### src/rtl/adc_scan_sequencer_if.sv
// ADC capture handshake bundle: the sequencer drives the request and ack, and
// the capture block returns ready/data.
interface adc_scan_sequencer_if;
   logic        ctl_valid;
   logic [2:0]  address;
   logic        adc_ack;
   logic        adc_ready;
   logic [11:0] d_signal;

   modport master (output ctl_valid, output address, output adc_ack,
                   input adc_ready, input d_signal);
   modport slave  (input ctl_valid, input address, input adc_ack,
                   output adc_ready, output d_signal);
endinterface

### src/rtl/adc_scan_sequencer.sv
// Periodic ascending scan of masked ADC channels, with per-channel result registers,
// a conversion timeout and sticky overrun detection.
module adc_scan_sequencer #(
   parameter int unsigned clk_hz         = 25000000,
   parameter int unsigned scan_hz        = 1000,
   parameter int unsigned timeout_cycles = 4096
) (
   input  logic                        clk,
   input  logic                        rst_n,
   input  logic                        enable,
   input  logic [7:0]                  ch_mask,
   adc_scan_sequencer_if.master        adc,
   input  logic [2:0]                  rd_addr,
   output logic [11:0]                 rd_data,
   output logic [7:0]                  sample_valid,
   output logic                        scan_done,
   output logic                        timeout_err,
   output logic                        overrun
);
   localparam int unsigned P  = clk_hz / scan_hz;
   localparam int unsigned CW = (P > 1) ? $clog2(P) : 1;
   localparam int unsigned WW = $clog2(timeout_cycles + 1);
   localparam logic [CW-1:0] TICK_AT   = CW'(P - 1);
   localparam logic [WW-1:0] WAIT_LAST = WW'(timeout_cycles - 1);

   typedef enum logic [2:0] {IDLE, SETUP, CONVERT, RELEASE, NEXT} state_t;

   state_t             state_q, state_d;
   logic [CW-1:0]      tcnt_q, tcnt_d;
   logic [WW-1:0]      wait_q, wait_d;
   logic [7:0]         scan_mask_q, scan_mask_d;
   logic [2:0]         address_q, address_d;
   logic               adc_ack_q, adc_ack_d;
   logic               timeout_err_q, timeout_err_d;
   logic               overrun_q, overrun_d;
   logic [7:0]         sample_valid_q, sample_valid_d;
   logic [7:0][11:0]   result_q, result_d;
   logic               tick;
   logic [7:0]         higher;

   function automatic logic [2:0] lowest(input logic [7:0] m);
      lowest = 3'd0;
      for (int i = 7; i >= 0; i--)
         if (m[i]) lowest = 3'(i);
   endfunction

   always_comb begin
      tick           = (tcnt_q == TICK_AT);
      tcnt_d         = tick ? '0 : tcnt_q + 1'b1;
      higher         = scan_mask_q & (8'hFE << address_q);
      state_d        = state_q;
      wait_d         = '0;
      scan_mask_d    = scan_mask_q;
      address_d      = address_q;
      adc_ack_d      = 1'b0;
      timeout_err_d  = 1'b0;
      result_d       = result_q;
      scan_done      = 1'b0;
      // A tick outside IDLE means the scan overran its period; it is dropped.
      overrun_d      = overrun_q | (tick && state_q != IDLE);
      sample_valid_d = sample_valid_q;
      if (adc_ack_q) sample_valid_d[address_q] = 1'b1;

      case (state_q)
         IDLE: begin
            if (tick && enable && ch_mask != 8'd0) begin
               scan_mask_d = ch_mask;
               address_d   = lowest(ch_mask);
               state_d     = SETUP;
            end
         end
         SETUP: state_d = CONVERT;
         CONVERT: begin
            wait_d = wait_q + 1'b1;
            if (adc.adc_ready) begin
               result_d[address_q] = adc.d_signal;
               adc_ack_d           = 1'b1;
               state_d             = RELEASE;
            end else if (wait_q == WAIT_LAST) begin
               sample_valid_d[address_q] = 1'b0;
               timeout_err_d             = 1'b1;
               state_d                   = NEXT;
            end
         end
         RELEASE: begin
            if (!adc.adc_ready) state_d = NEXT;
         end
         NEXT: begin
            if (higher == 8'd0) begin
               scan_done = 1'b1;
               state_d   = IDLE;
            end else if (enable) begin
               address_d = lowest(higher);
               state_d   = SETUP;
            end else begin
               state_d   = IDLE;
            end
         end
         default: state_d = IDLE;
      endcase
   end

   always_ff @(posedge clk or negedge rst_n) begin
      if (!rst_n) begin
         state_q        <= IDLE;
         tcnt_q         <= '0;
         wait_q         <= '0;
         scan_mask_q    <= '0;
         address_q      <= '0;
         adc_ack_q      <= 1'b0;
         timeout_err_q  <= 1'b0;
         overrun_q      <= 1'b0;
         sample_valid_q <= '0;
         result_q       <= '0;
      end else begin
         state_q        <= state_d;
         tcnt_q         <= tcnt_d;
         wait_q         <= wait_d;
         scan_mask_q    <= scan_mask_d;
         address_q      <= address_d;
         adc_ack_q      <= adc_ack_d;
         timeout_err_q  <= timeout_err_d;
         overrun_q      <= overrun_d;
         sample_valid_q <= sample_valid_d;
         result_q       <= result_d;
      end
   end

   // ctl_valid decodes straight from state so an async reset drops it at once.
   assign adc.ctl_valid = (state_q == CONVERT);
   assign adc.address   = address_q;
   assign adc.adc_ack   = adc_ack_q;
   assign rd_data       = result_q[rd_addr];
   assign sample_valid  = sample_valid_q;
   assign timeout_err   = timeout_err_q;
   assign overrun       = overrun_q;
endmodule

### src/flat_wrapper.sv
// flat-port wrapper written by rule: the top's interface ports become plain ports
module adc_scan_sequencer_flat 
#(
   parameter int unsigned clk_hz         = 25000000,
   parameter int unsigned scan_hz        = 1000,
   parameter int unsigned timeout_cycles = 4096
)
  (clk, rst_n, enable, ch_mask, rd_addr, rd_data, sample_valid, scan_done, timeout_err, overrun, adc_ctl_valid, adc_address, adc_adc_ack, adc_adc_ready, adc_d_signal);
  adc_scan_sequencer_if adc_i ();
  input  logic clk;
  input  logic rst_n;
  input  logic enable;
  input  logic [7:0] ch_mask;
  input  logic [2:0] rd_addr;
  output logic [11:0] rd_data;
  output logic [7:0] sample_valid;
  output logic scan_done;
  output logic timeout_err;
  output logic overrun;
  output wire logic [$bits(adc_i.ctl_valid)-1:0] adc_ctl_valid;
  output wire logic [$bits(adc_i.address)-1:0] adc_address;
  output wire logic [$bits(adc_i.adc_ack)-1:0] adc_adc_ack;
  input wire logic [$bits(adc_i.adc_ready)-1:0] adc_adc_ready;
  input wire logic [$bits(adc_i.d_signal)-1:0] adc_d_signal;
  assign adc_ctl_valid = adc_i.ctl_valid;
  assign adc_address = adc_i.address;
  assign adc_adc_ack = adc_i.adc_ack;
  assign adc_i.adc_ready = adc_adc_ready;
  assign adc_i.d_signal = adc_d_signal;
  adc_scan_sequencer #(.clk_hz(clk_hz), .scan_hz(scan_hz), .timeout_cycles(timeout_cycles)) u_core (.clk(clk), .rst_n(rst_n), .enable(enable), .ch_mask(ch_mask), .adc(adc_i), .rd_addr(rd_addr), .rd_data(rd_data), .sample_valid(sample_valid), .scan_done(scan_done), .timeout_err(timeout_err), .overrun(overrun));
endmodule
### config.mk
export PLATFORM = ihp-sg13g2
export DESIGN_NAME = adc_scan_sequencer_flat
export DESIGN_NICKNAME = d
export VERILOG_FILES = /design/src/rtl/adc_scan_sequencer_if.sv /design/src/rtl/adc_scan_sequencer.sv /design/src/flat_wrapper.sv
export SDC_FILE = /design/constraint.sdc
export NUM_CORES = 1
export LEC_CHECK = 0
export ABC_AREA = 0
export BUFFER_PORTS_ARGS = -buffer_cell sg13g2_buf_2
export CAP_MARGIN = 20
export CORE_ASPECT_RATIO = 0.7
export CORE_MARGIN = 20
export CORE_UTILIZATION = 61
export CTS_BUF_LIST = sg13g2_buf_8
export CTS_CLUSTER_SIZE = 8
export DETAILED_ROUTE_END_ITERATION = 10
export HOLD_SLACK_MARGIN = 0.03
export MAX_ROUTING_LAYER = Metal4
export PLACE_DENSITY_LB_ADDON = 0.12
export SLEW_MARGIN = 20
export SYNTH_ARGS = -nofsm -noshare
export SYNTH_HDL_FRONTEND = slang
export SYNTH_SLANG_ARGS = --single-unit
### constraint.sdc
create_clock -name clk -period 1.8 [get_ports clk]
set_input_delay 0.45 -clock clk [delete_from_list [all_inputs] [get_ports clk]]
set_output_delay 0.45 -clock clk [all_outputs]
set_load 0.02 [all_outputs]
==> results.ini, run 1 <==
[critical_path]
arrival_ns = 1.26
critical_path.max_fanout = 8
worstSetupEndpointType = output port
crit_type = register to output port
start_kind = register
required_ns = 1.35

[pwr]
clkPwrFrac = 0.306
pwr-share-comb = 0.131
irDropWorstVdd_uv = 7160
switching_power_uw = 1860
p_sw_frac = 0.186
leakage_uw = 0.463
p_seq_frac = 0.563
cellPowerDensity_mw_per_mm2 = 683
internal-power_uw = 8120

[logic_synthesis]
synth_cells = 548
syn-num-nets = 575
ys_seq_area_frac = 0.566
synth_area_mm2 = 0.0128
avgSynthCellArea_um2 = 23.4
yosys_warnings = 1
ys_ff_latch = 148
synth_cell_type_count = 31

[timing]
period_share = 0.950
rsz0062_at_grt = false
finalSetupTns_ns = 0
worst_slack_ns = 0.0899
drv_fanout = 1
worstMarginPinSlew_ns = 0.302
finalSetupViolations = 0
fmax_ghz = 0.585
period_needed_ns = 1.71
fin_skew_ns = 0.00398
max-slew-margin-rel = 0.880
drv_slew = 0
hold_viol_final = 0

[floorplanning]
core_mm2 = 0.0202
pin_count = 55
dieWidth_um = 213
rows = 31
tap_cells = 0
start_util = 0.633
die_h_um = 161
die_area_mm2 = 0.0344

[placement]
gp_congestion = 0.579
hpwl_um = 15200
placed_cell_area_mm2 = 0.0133
pre_cts_ws_ns = 0.0795
place_inst = 617
io_buffers = 54

[grt]
grt_pass1_wl_um = 33800
grt_use_total = 0.117
first_global_vias = 4993
grt_max_degree = 17
grt-ovfl-total = 0
antenna_found_initial = 0

[cells_and_area]
layout_common_cells = dfrbpq_1 (145), mux2_1 (115), buf_2 (65)
multi_input_area_mm2 = 0.00499
area_growth_syn_to_layout_pct = 14.0
stdcell_count = 681
final_nets = 698
antenna_cells = 0
finish.utilization = 0.721
final_area_mm2 = 0.0146
drive_above_1_share = 0.192
regArea_mm2 = 0.00726
nFillCells = 831
final_common_cell = dfrbpq_1

[clock_tree]
clock_path_buffers = 3
clk_pin_slew_ns = 0.03
cts_sinks = 148
clk_latency_ns = 0.30
cts_inserted_buffers = 49
tritoncts = done
cts_root_buffer = buf_8
htreeDepth = 5
hold_buffers = 0

[routing]
ant_nets = 0
vias = 4451
viasPerCell = 6.54
route.detailed.drc = 0
wl_um = 21100
drtIter0Drc = 241
drtPass1Iterations = 4
wire_per_inst_um = 31.0

[hold_path]
hp-class = register to register

[job]
cap_violations = 0

[outcome]
violations = fanout limit
status = complete, but fails checks

-- kinds of logic after synthesis --
group | share of synthesized area
multiplexers | 0.234
XOR/XNOR | 0.0295
buffers and inverters | 0.0446
AO/OA/AOI/OAI | 0.0326
flip-flops | 0.566
AND/OR/NAND/NOR | 0.0932
-- area by class of cell --
| type | count | share of cell area |
|---|---|---|
| clock buffer | 49 | 0.0792 |
| clock inverter | 12 | 0.00447 |
| inverter | 15 | 0.00597 |
| multi-input combinational | 339 | 0.342 |
| sequential | 148 | 0.497 |
| timing repair buffer | 118 | 0.0716 |
-- state kept, by name, indices dropped and copies added (netlist names) --
name / cells
u_core.sample_valid: 8
u_core.timeout_err: 1
u_core.adc.adc_ack: 1
u_core.state_q: 3
u_core.overrun: 1
u_core.wait_q: 13
u_core.scan_mask_q: 7
u_core.tcnt_q: 15
u_core.result_q: 96
u_core.adc.address: 3
-- final timing paths --
check / start / slack [ns] / depth (start not counted) / endpoint
max: u_core.adc.address[1] / 0.09 / 6 / scan_done
min: u_core.overrun / 0.28 / 1 / u_core.overrun
max reg2reg: u_core.state_q[1] / 0.36 / 7 / u_core.result_q[19]
min reg2reg: u_core.overrun / 0.28 / 1 / u_core.overrun
max in group asynchronous: rst_n / 0.85 / 3 / u_core.result_q[86]
min in group asynchronous: rst_n / 0.42 / 1 / u_core.result_q[27]
-- through the flow --
stage | hold slack, ns | power, µW
3_5_place_dp | 0.275 | 6950
5_1_grt | 0.290 | 10300
4_1_cts | 0.283 | 10000
6_report | 0.281 | 9970
3_3_place_gp | 0.271 | 6920
2_1_floorplan | 0.269 | 6540
-- power groups by stage --
stage / clock network, µW / logic, µW / registers, µW
after floorplan: 0 / 984 / 5560
after global placement: 0 / 1280 / 5640
after detailed placement: 0 / 1310 / 5650
after CTS: 3070 / 1320 / 5620
after global routing: 3230 / 1420 / 5670
final: 3050 / 1310 / 5620
-- cells in the mapped netlist --
master	instances	area share
mux4_1	24	0.071
nand3_1	13	0.0092
a22oi_1	5	0.0042
nor4_2	2	0.0034
nor3_2	2	0.0025
nand2_2	2	0.0017
mux2_1	115	0.16
nor4_1	2	0.0017
xnor2_1	14	0.016
o21ai_1	10	0.0071
nor3_1	14	0.0099
a21oi_1	21	0.015
nor2_1	34	0.019
nor2b_1	6	0.0042
and4_1	6	0.0068
and3_1	1	0.00099
nor2_2	1	0.00085
xor2_1	12	0.014
inv_1	15	0.0064
a221oi_1	3	0.0034
buf_1	23	0.013
nand2_1	19	0.011
dfrbpq_1	148	0.57
nand4_1	4	0.0034
or2_1	2	0.0014
buf_2	12	0.0085
and2_1	15	0.011
buf_8	6	0.011
a21o_1	3	0.0030
buf_4	5	0.0057
nand2b_1	9	0.0064
-- metal layers --
| metal | routed length (µm) | vias to the layer above | global-route usage |
|---|---|---|---|
| Metal3 | 9990 | 60 | 0.145 |
| Metal1 | - | 2335 | - |
| Metal2 | 10700 | 2056 | 0.197 |
| Metal5 | 0 | - | - |
| Metal4 | 390 | 0 | 0.00208 |
-- worst max-delay path, stage by stage, from the launching register on --
cell	delay (ns)
dfrbpq_2	0.22
buf_4	0.13
and2_1	0.11
a21o_1	0.13
and4_1	0.17
and2_1	0.11
buf_2	0.10
-- repair_timing --
| action | in CTS | in global routing |
|---|---|---|
| setup endpoints to repair | 1 | 1 |
| pin swaps | 1 | 2 |
| setup buffers | 1 | 2 |
| cloned | 0 | 0 |
| gates resized for setup | 4 | 3 |
Note: power is estimated with default switching activity, not from simulation.
==> run 2: changes to the inputs <==
- CORE_UTILIZATION: 61 -> 55
- HOLD_SLACK_MARGIN: 0.03 -> default
==> run 2 against run 1 <==
The run still ends with fanout limit unresolved; sequential cell count unchanged; die area increased by 8.5%; sequential power about the same; via count increased by 2.1%; utilization decreased by 7.6 points; wire length increased by 5.3%; critical endpoint unchanged.
==> results.ini, run 2 (synthesis results as in run 1) <==
[outcome]
status = complete, but fails checks
violations = fanout limit

[cells_and_area]
largest_reg_flops = 96  ; unchanged
reg.largest.list = u_core.result_q x96, u_core.tcnt_q x15, u_core.wait_q x13
layout_common_cells = dfrbpq_1 (145), mux2_1 (115), buf_2 (63)
drive_above_1_share = 0.196  ; +0.00383
top_register = u_core.result_q
final_common_cell = dfrbpq_1
area_growth_syn_to_layout_pct = 14.3
antenna_cells = 0  ; unchanged
final_nets = 700  ; +0.29%

[pwr]
clkPwrFrac = 0.305  ; about the same
pwr-share-comb = 0.133  ; +0.002
leakage_uw = 0.610  ; +32%
internal-power_uw = 8120  ; about the same
switching_power_uw = 1900  ; +2.3%
p_sw_frac = 0.190  ; +0.00342
p_seq_frac = 0.561  ; -0.002
irDropWorstVdd_uv = 8490  ; +19%
cellPowerDensity_mw_per_mm2 = 684  ; +0.15%

[placement]
gp_congestion = 0.584  ; +0.97%
io_buffers = 54  ; unchanged
hpwl_um = 15800  ; +3.7%

[clock_tree]
clock_path_buffers = 3  ; unchanged
hold_buffers = 0  ; unchanged
cts_root_buffer = buf_8
cts_inserted_buffers = 49  ; unchanged
cts_sinks = 148  ; unchanged
htreeDepth = 5  ; unchanged
clk_pin_slew_ns = 0.03  ; about the same
tritoncts = done
clk_latency_ns = 0.30  ; about the same

[floorplanning]
pin_count = 55  ; unchanged
rows = 33  ; +6.5%
dieWidth_um = 222  ; +4.3%
core_mm2 = 0.0227  ; +12%
tap_cells = 0  ; unchanged
die_h_um = 168  ; +4.0%
start_util = 0.565  ; -0.0681
die_area_mm2 = 0.0373  ; +8.5%

[routing]
drtPass1Iterations = 4  ; unchanged
wire_per_inst_um = 32.6  ; +5.0%
viasPerCell = 6.65  ; +1.8%
route.metal4.wl_um = 310  ; -21%
route.detailed.drc = 0  ; unchanged
metal2Wirelength_um = 11300  ; +5.2%
drtIter0Drc = 242  ; +0.41%
wl_metal3_um = 10600  ; +6.5%
ant_nets = 0  ; unchanged
vias = 4543  ; +2.1%
wl_um = 22200  ; +5.3%

[timing]
hold_viol_final = 0  ; unchanged
max-slew-margin-rel = 0.887  ; +0.00766
fin_skew_ns = 0.00829  ; +0.00431 ns
period_share = 0.948  ; -0.00248
worstMarginPinSlew_ns = 0.283  ; -0.0192 ns
rsz0062_at_grt = false
period_needed_ns = 1.71  ; -0.00446 ns
fmax_ghz = 0.586  ; +0.26%
finalSetupTns_ns = 0  ; unchanged
whs_ns = 0.282  ; +0.000273 ns
drv_slew = 0  ; unchanged
finalSetupViolations = 0  ; unchanged
drv_fanout = 1  ; unchanged

[grt]
antenna_found_initial = 0  ; unchanged
grt_pass1_wl_um = 34900  ; +3.2%
grt-ovfl-total = 0  ; unchanged
first_global_vias = 5031  ; +0.76%
grt_use_total = 0.112  ; -0.00521
grt_max_degree = 17  ; unchanged

[critical_path]
arrival_ns = 1.26  ; about the same
critical_path.max_fanout = 5  ; -3
required_ns = 1.35  ; about the same
worstSetupEndpointType = output port
crit_type = register to output port
start_kind = register

[job]
cap_violations = 0  ; unchanged

[hold_path]
hp-class = register to register

==> run 2: stage by stage <==
step | power (µW) | util | std cells | setup WS (ns) | cell area (µm²)
after CTS | 10000 | 0.644 | 680 | 0.00501 | 14600
final | 10000 | 0.645 | 683 | 0.0944 | 14600
after floorplan | 6540 | - | 548 | 0.0228 | 12800
after detailed placement | 6980 | 0.590 | 618 | 0.114 | 13400
after global routing | 10300 | 0.645 | 683 | 0.00255 | 14600
after global placement | 6950 | 0.590 | 618 | 0.149 | 13400
==> run 2: worst max-delay path, cell delays in order, from the launching register on <==
cell and delay (ns):
dfrbpq_2 0.21, buf_2 0.11, and2_1 0.12, a21o_1 0.14
and4_2 0.18, and2_1 0.10, buf_2 0.10
==> run 2: final cells by class <==
cell class                      instances  area, µm²
Clock inverter                         12       65.3
Timing Repair Buffer                  120       1090
Inverter                               15       83.5
Sequential cell                       148       7260
Clock buffer                           49       1160
Multi-Input combinational cell        339       4990
Fill cell                            1033       8050
==> run 2: power by group through the flow <==
| stage | registers [µW] | logic (µW) | clock network [µW] |
|---|---|---|---|
| 3_3_place_gp | 5650 | 1290 | 0 |
| 4_1_cts | 5620 | 1350 | 3080 |
| 5_1_grt | 5670 | 1450 | 3220 |
| 2_1_floorplan | 5560 | 984 | 0 |
| 3_5_place_dp | 5650 | 1330 | 0 |
| 6_report | 5620 | 1340 | 3060 |
==> run 2: final timing paths <==
kind                                             from             endpoint  slack [ns]  depth (start not counted)
worst max-delay path            u_core.adc.address[2]            scan_done        0.09                          6
worst min-delay path                   u_core.overrun       u_core.overrun        0.28                          1
worst max register to register      u_core.state_q[1]  u_core.result_q[57]        0.37                          7
worst min register to register         u_core.overrun       u_core.overrun        0.28                          1
max in group asynchronous                       rst_n     u_core.tcnt_q[0]        0.91                          3
min in group asynchronous                       rst_n  u_core.result_q[28]        0.40                          1
==> run 2: timing repair <==
action / CTS / global route
gates resized for setup: 2 / 5
pin swaps: 2 / 1
setup endpoints to repair: 1 / 1
cloned: 0 / 0
setup buffers: 1 / 3
==> run 2: layer usage <==
metal,share of wire,vias up,GRT usage
Metal5,0,-,-
Metal4,0.014,0,0
Metal3,0.48,63,0.141
Metal1,-,2338,-
Metal2,0.51,2142,0.188
==> run 3: changes to the inputs <==
- clock period: 1.8 -> 1.75 ns (I/O delays scaled with it)
==> run 3 against run 2 <==
The flow still finishes with violations (fanout limit); design area is essentially flat; cell count shrank 0.73%; sequential power grew 3%; highest routed layer unchanged.
==> results.ini, run 3 (synthesis results as in run 1) <==
[critical_path]
cp_num_buf_inv = 3  ; +1
critical_path.max_fanout = 6  ; +1
rr_startpoint = u_core.adc.address[0]
cp_common_cell = buf_2
start_kind = primary input
crit_type = primary input to output port
crit_family = buffers and inverters
arrival_ns = 1.25  ; about the same
required_ns = 1.31  ; -0.04 ns
worstSetupEndpointType = output port
rrSetupSlack_ns = 0.24  ; -0.13 ns
startpoint = rd_addr[2]
crit_path_cell_trace = buf_2, buf_2, mux4_1, mux2_1, buf_2
slowest_stage = mux4_1
cpPeakStageDelay_ns = 0.25  ; +0.04 ns

[cells_and_area]
largest_reg_flops = 96  ; unchanged
layout_common_cells = dfrbpq_1 (145), mux2_1 (115), buf_2 (63)
top_register = u_core.result_q
antenna_cells = 0  ; unchanged
area_growth_syn_to_layout_pct = 14.3  ; about the same
drive_above_1_share = 0.201  ; +0.00440
final_nets = 695  ; -0.71%
final_area_mm2 = 0.0146  ; about the same
reg.largest.list = u_core.result_q x96, u_core.tcnt_q x15, u_core.wait_q x13
final_common_cell = dfrbpq_1

[clock_tree]
clk_pin_slew_ns = 0.03  ; about the same
clk_latency_ns = 0.30  ; about the same
htreeDepth = 5  ; unchanged
tritoncts = done
clock_path_buffers = 3  ; unchanged
hold_buffers = 0  ; unchanged
cts_inserted_buffers = 49  ; unchanged
cts_sinks = 148  ; unchanged
cts_root_buffer = buf_8

[grt]
antenna_found_initial = 0  ; unchanged
first_global_vias = 4855  ; -3.5%
grt_pass1_wl_um = 34200  ; -1.9%
grt_max_degree = 17  ; unchanged
grt-ovfl-total = 0  ; unchanged
grt_use_total = 0.109  ; -0.00306

[floorplanning]
start_util = 0.565  ; unchanged
rows = 33  ; unchanged
dieWidth_um = 222  ; unchanged
core_mm2 = 0.0227  ; unchanged
die_h_um = 168  ; unchanged
tap_cells = 0  ; unchanged
die_area_mm2 = 0.0373  ; unchanged
pin_count = 55  ; unchanged

[outcome]
violations = fanout limit
status = complete, but fails checks

[timing]
drv_slew = 0  ; unchanged
hold_viol_final = 0  ; unchanged
drv_fanout = 1  ; unchanged
fmax_ghz = 0.593
finalSetupTns_ns = 0  ; unchanged
period_share = 0.964
finalSetupViolations = 0  ; unchanged
max-slew-margin-rel = 0.888  ; about the same
rsz0062_at_grt = false
worstMarginPinSlew_ns = 0.281  ; -0.00196 ns
period_needed_ns = 1.69
fin_skew_ns = 0.00423  ; -0.00406 ns

[routing]
ant_nets = 0  ; unchanged
drtIter0Drc = 163  ; -33%
metal2Wirelength_um = 11100  ; -2.1%
route.detailed.drc = 0  ; unchanged
viasPerCell = 6.59  ; -0.97%
wl_um = 21800  ; -2.0%
wire_per_inst_um = 32.2  ; -1.3%
vias = 4466  ; -1.7%
wl_metal3_um = 10400  ; -2.0%
drtPass1Iterations = 4  ; unchanged
route.metal4.wl_um = 324  ; +4.5%

[pwr]
leakage_uw = 0.612  ; +0.40%
cellPowerDensity_mw_per_mm2 = 703  ; +2.7%
irDropWorstVdd_uv = 12400  ; +46%

[placement]
io_buffers = 54  ; unchanged
placed_cell_area_mm2 = 0.0133  ; -0.28%
gp_congestion = 0.615  ; +5.3%
hpwl_um = 15800  ; -0.18%

[hold_path]
hp-class = register to register
hold_start = u_core.overrun

[job]
cap_violations = 0  ; unchanged

run 3: cell types whose count changed in the layout (fill, tap and decap cells not counted), sizes merged:
cell / previous run / this run
buf: 169 / 164
run 3: area by class of cell:
cell class	count	area, µm²
clock buffers	49	1160
multi-input cells	339	4990
flip-flops and latches	148	7260
inverters	15	85.3
repair buffers	115	1090
clock inverters	12	65.3
fillers	1032	8050
run 3: final timing paths:
check	to	depth (start not counted)
max	rd_data[1]	5
min	u_core.overrun	1
max reg2reg	u_core.result_q[68]	8
min reg2reg	u_core.overrun	1
max in group asynchronous	u_core.result_q[80]	3
min in group asynchronous	u_core.result_q[78]	2
run 3: what timing repair did:
action	CTS	global route
endpoints found under the setup margin	1	1
setup buffers	1	5
pin swaps	2	1
resized for setup	3	7
run 3: worst register-to-register path, stage delays in order (launching register included):
cell and delay, ns:
dfrbpq_2 0.20, buf_2 0.09, buf_1 0.07, buf_1 0.11
inv_1 0.08, nor3_1 0.18, and2_1 0.23, buf_2 0.22
mux2_1 0.21
run 3: per-layer routing:
layer,share of wire,global-route usage,vias to the layer above
Metal5,0,-,-
Metal4,0.015,0,0
Metal3,0.48,0.137,53
Metal2,0.51,0.183,2086
Metal1,-,-,2327
run 3: through the flow:
| step | std cells | power (µW) | setup slack (ns) | utilization | hold slack [ns] |
|---|---|---|---|---|---|
| global placement | 611 | 7130 | 0.0911 | 0.588 | 0.274 |
| global route | 678 | 10600 | 0.0106 | 0.645 | 0.289 |
| CTS | 673 | 10300 | 0.00556 | 0.643 | 0.282 |
| finish | 678 | 10300 | 0.0632 | 0.645 | 0.281 |
| floorplan | 548 | 6730 | 0.0534 | - | 0.269 |
| detailed placement | 611 | 7160 | 0.0621 | 0.588 | 0.276 |
run 3: power by group:
group | switching, µW | internal (µW)
clock network | 1070 | 2070
logic | 586 | 785
registers | 268 | 5510
total | 1930 | 8360
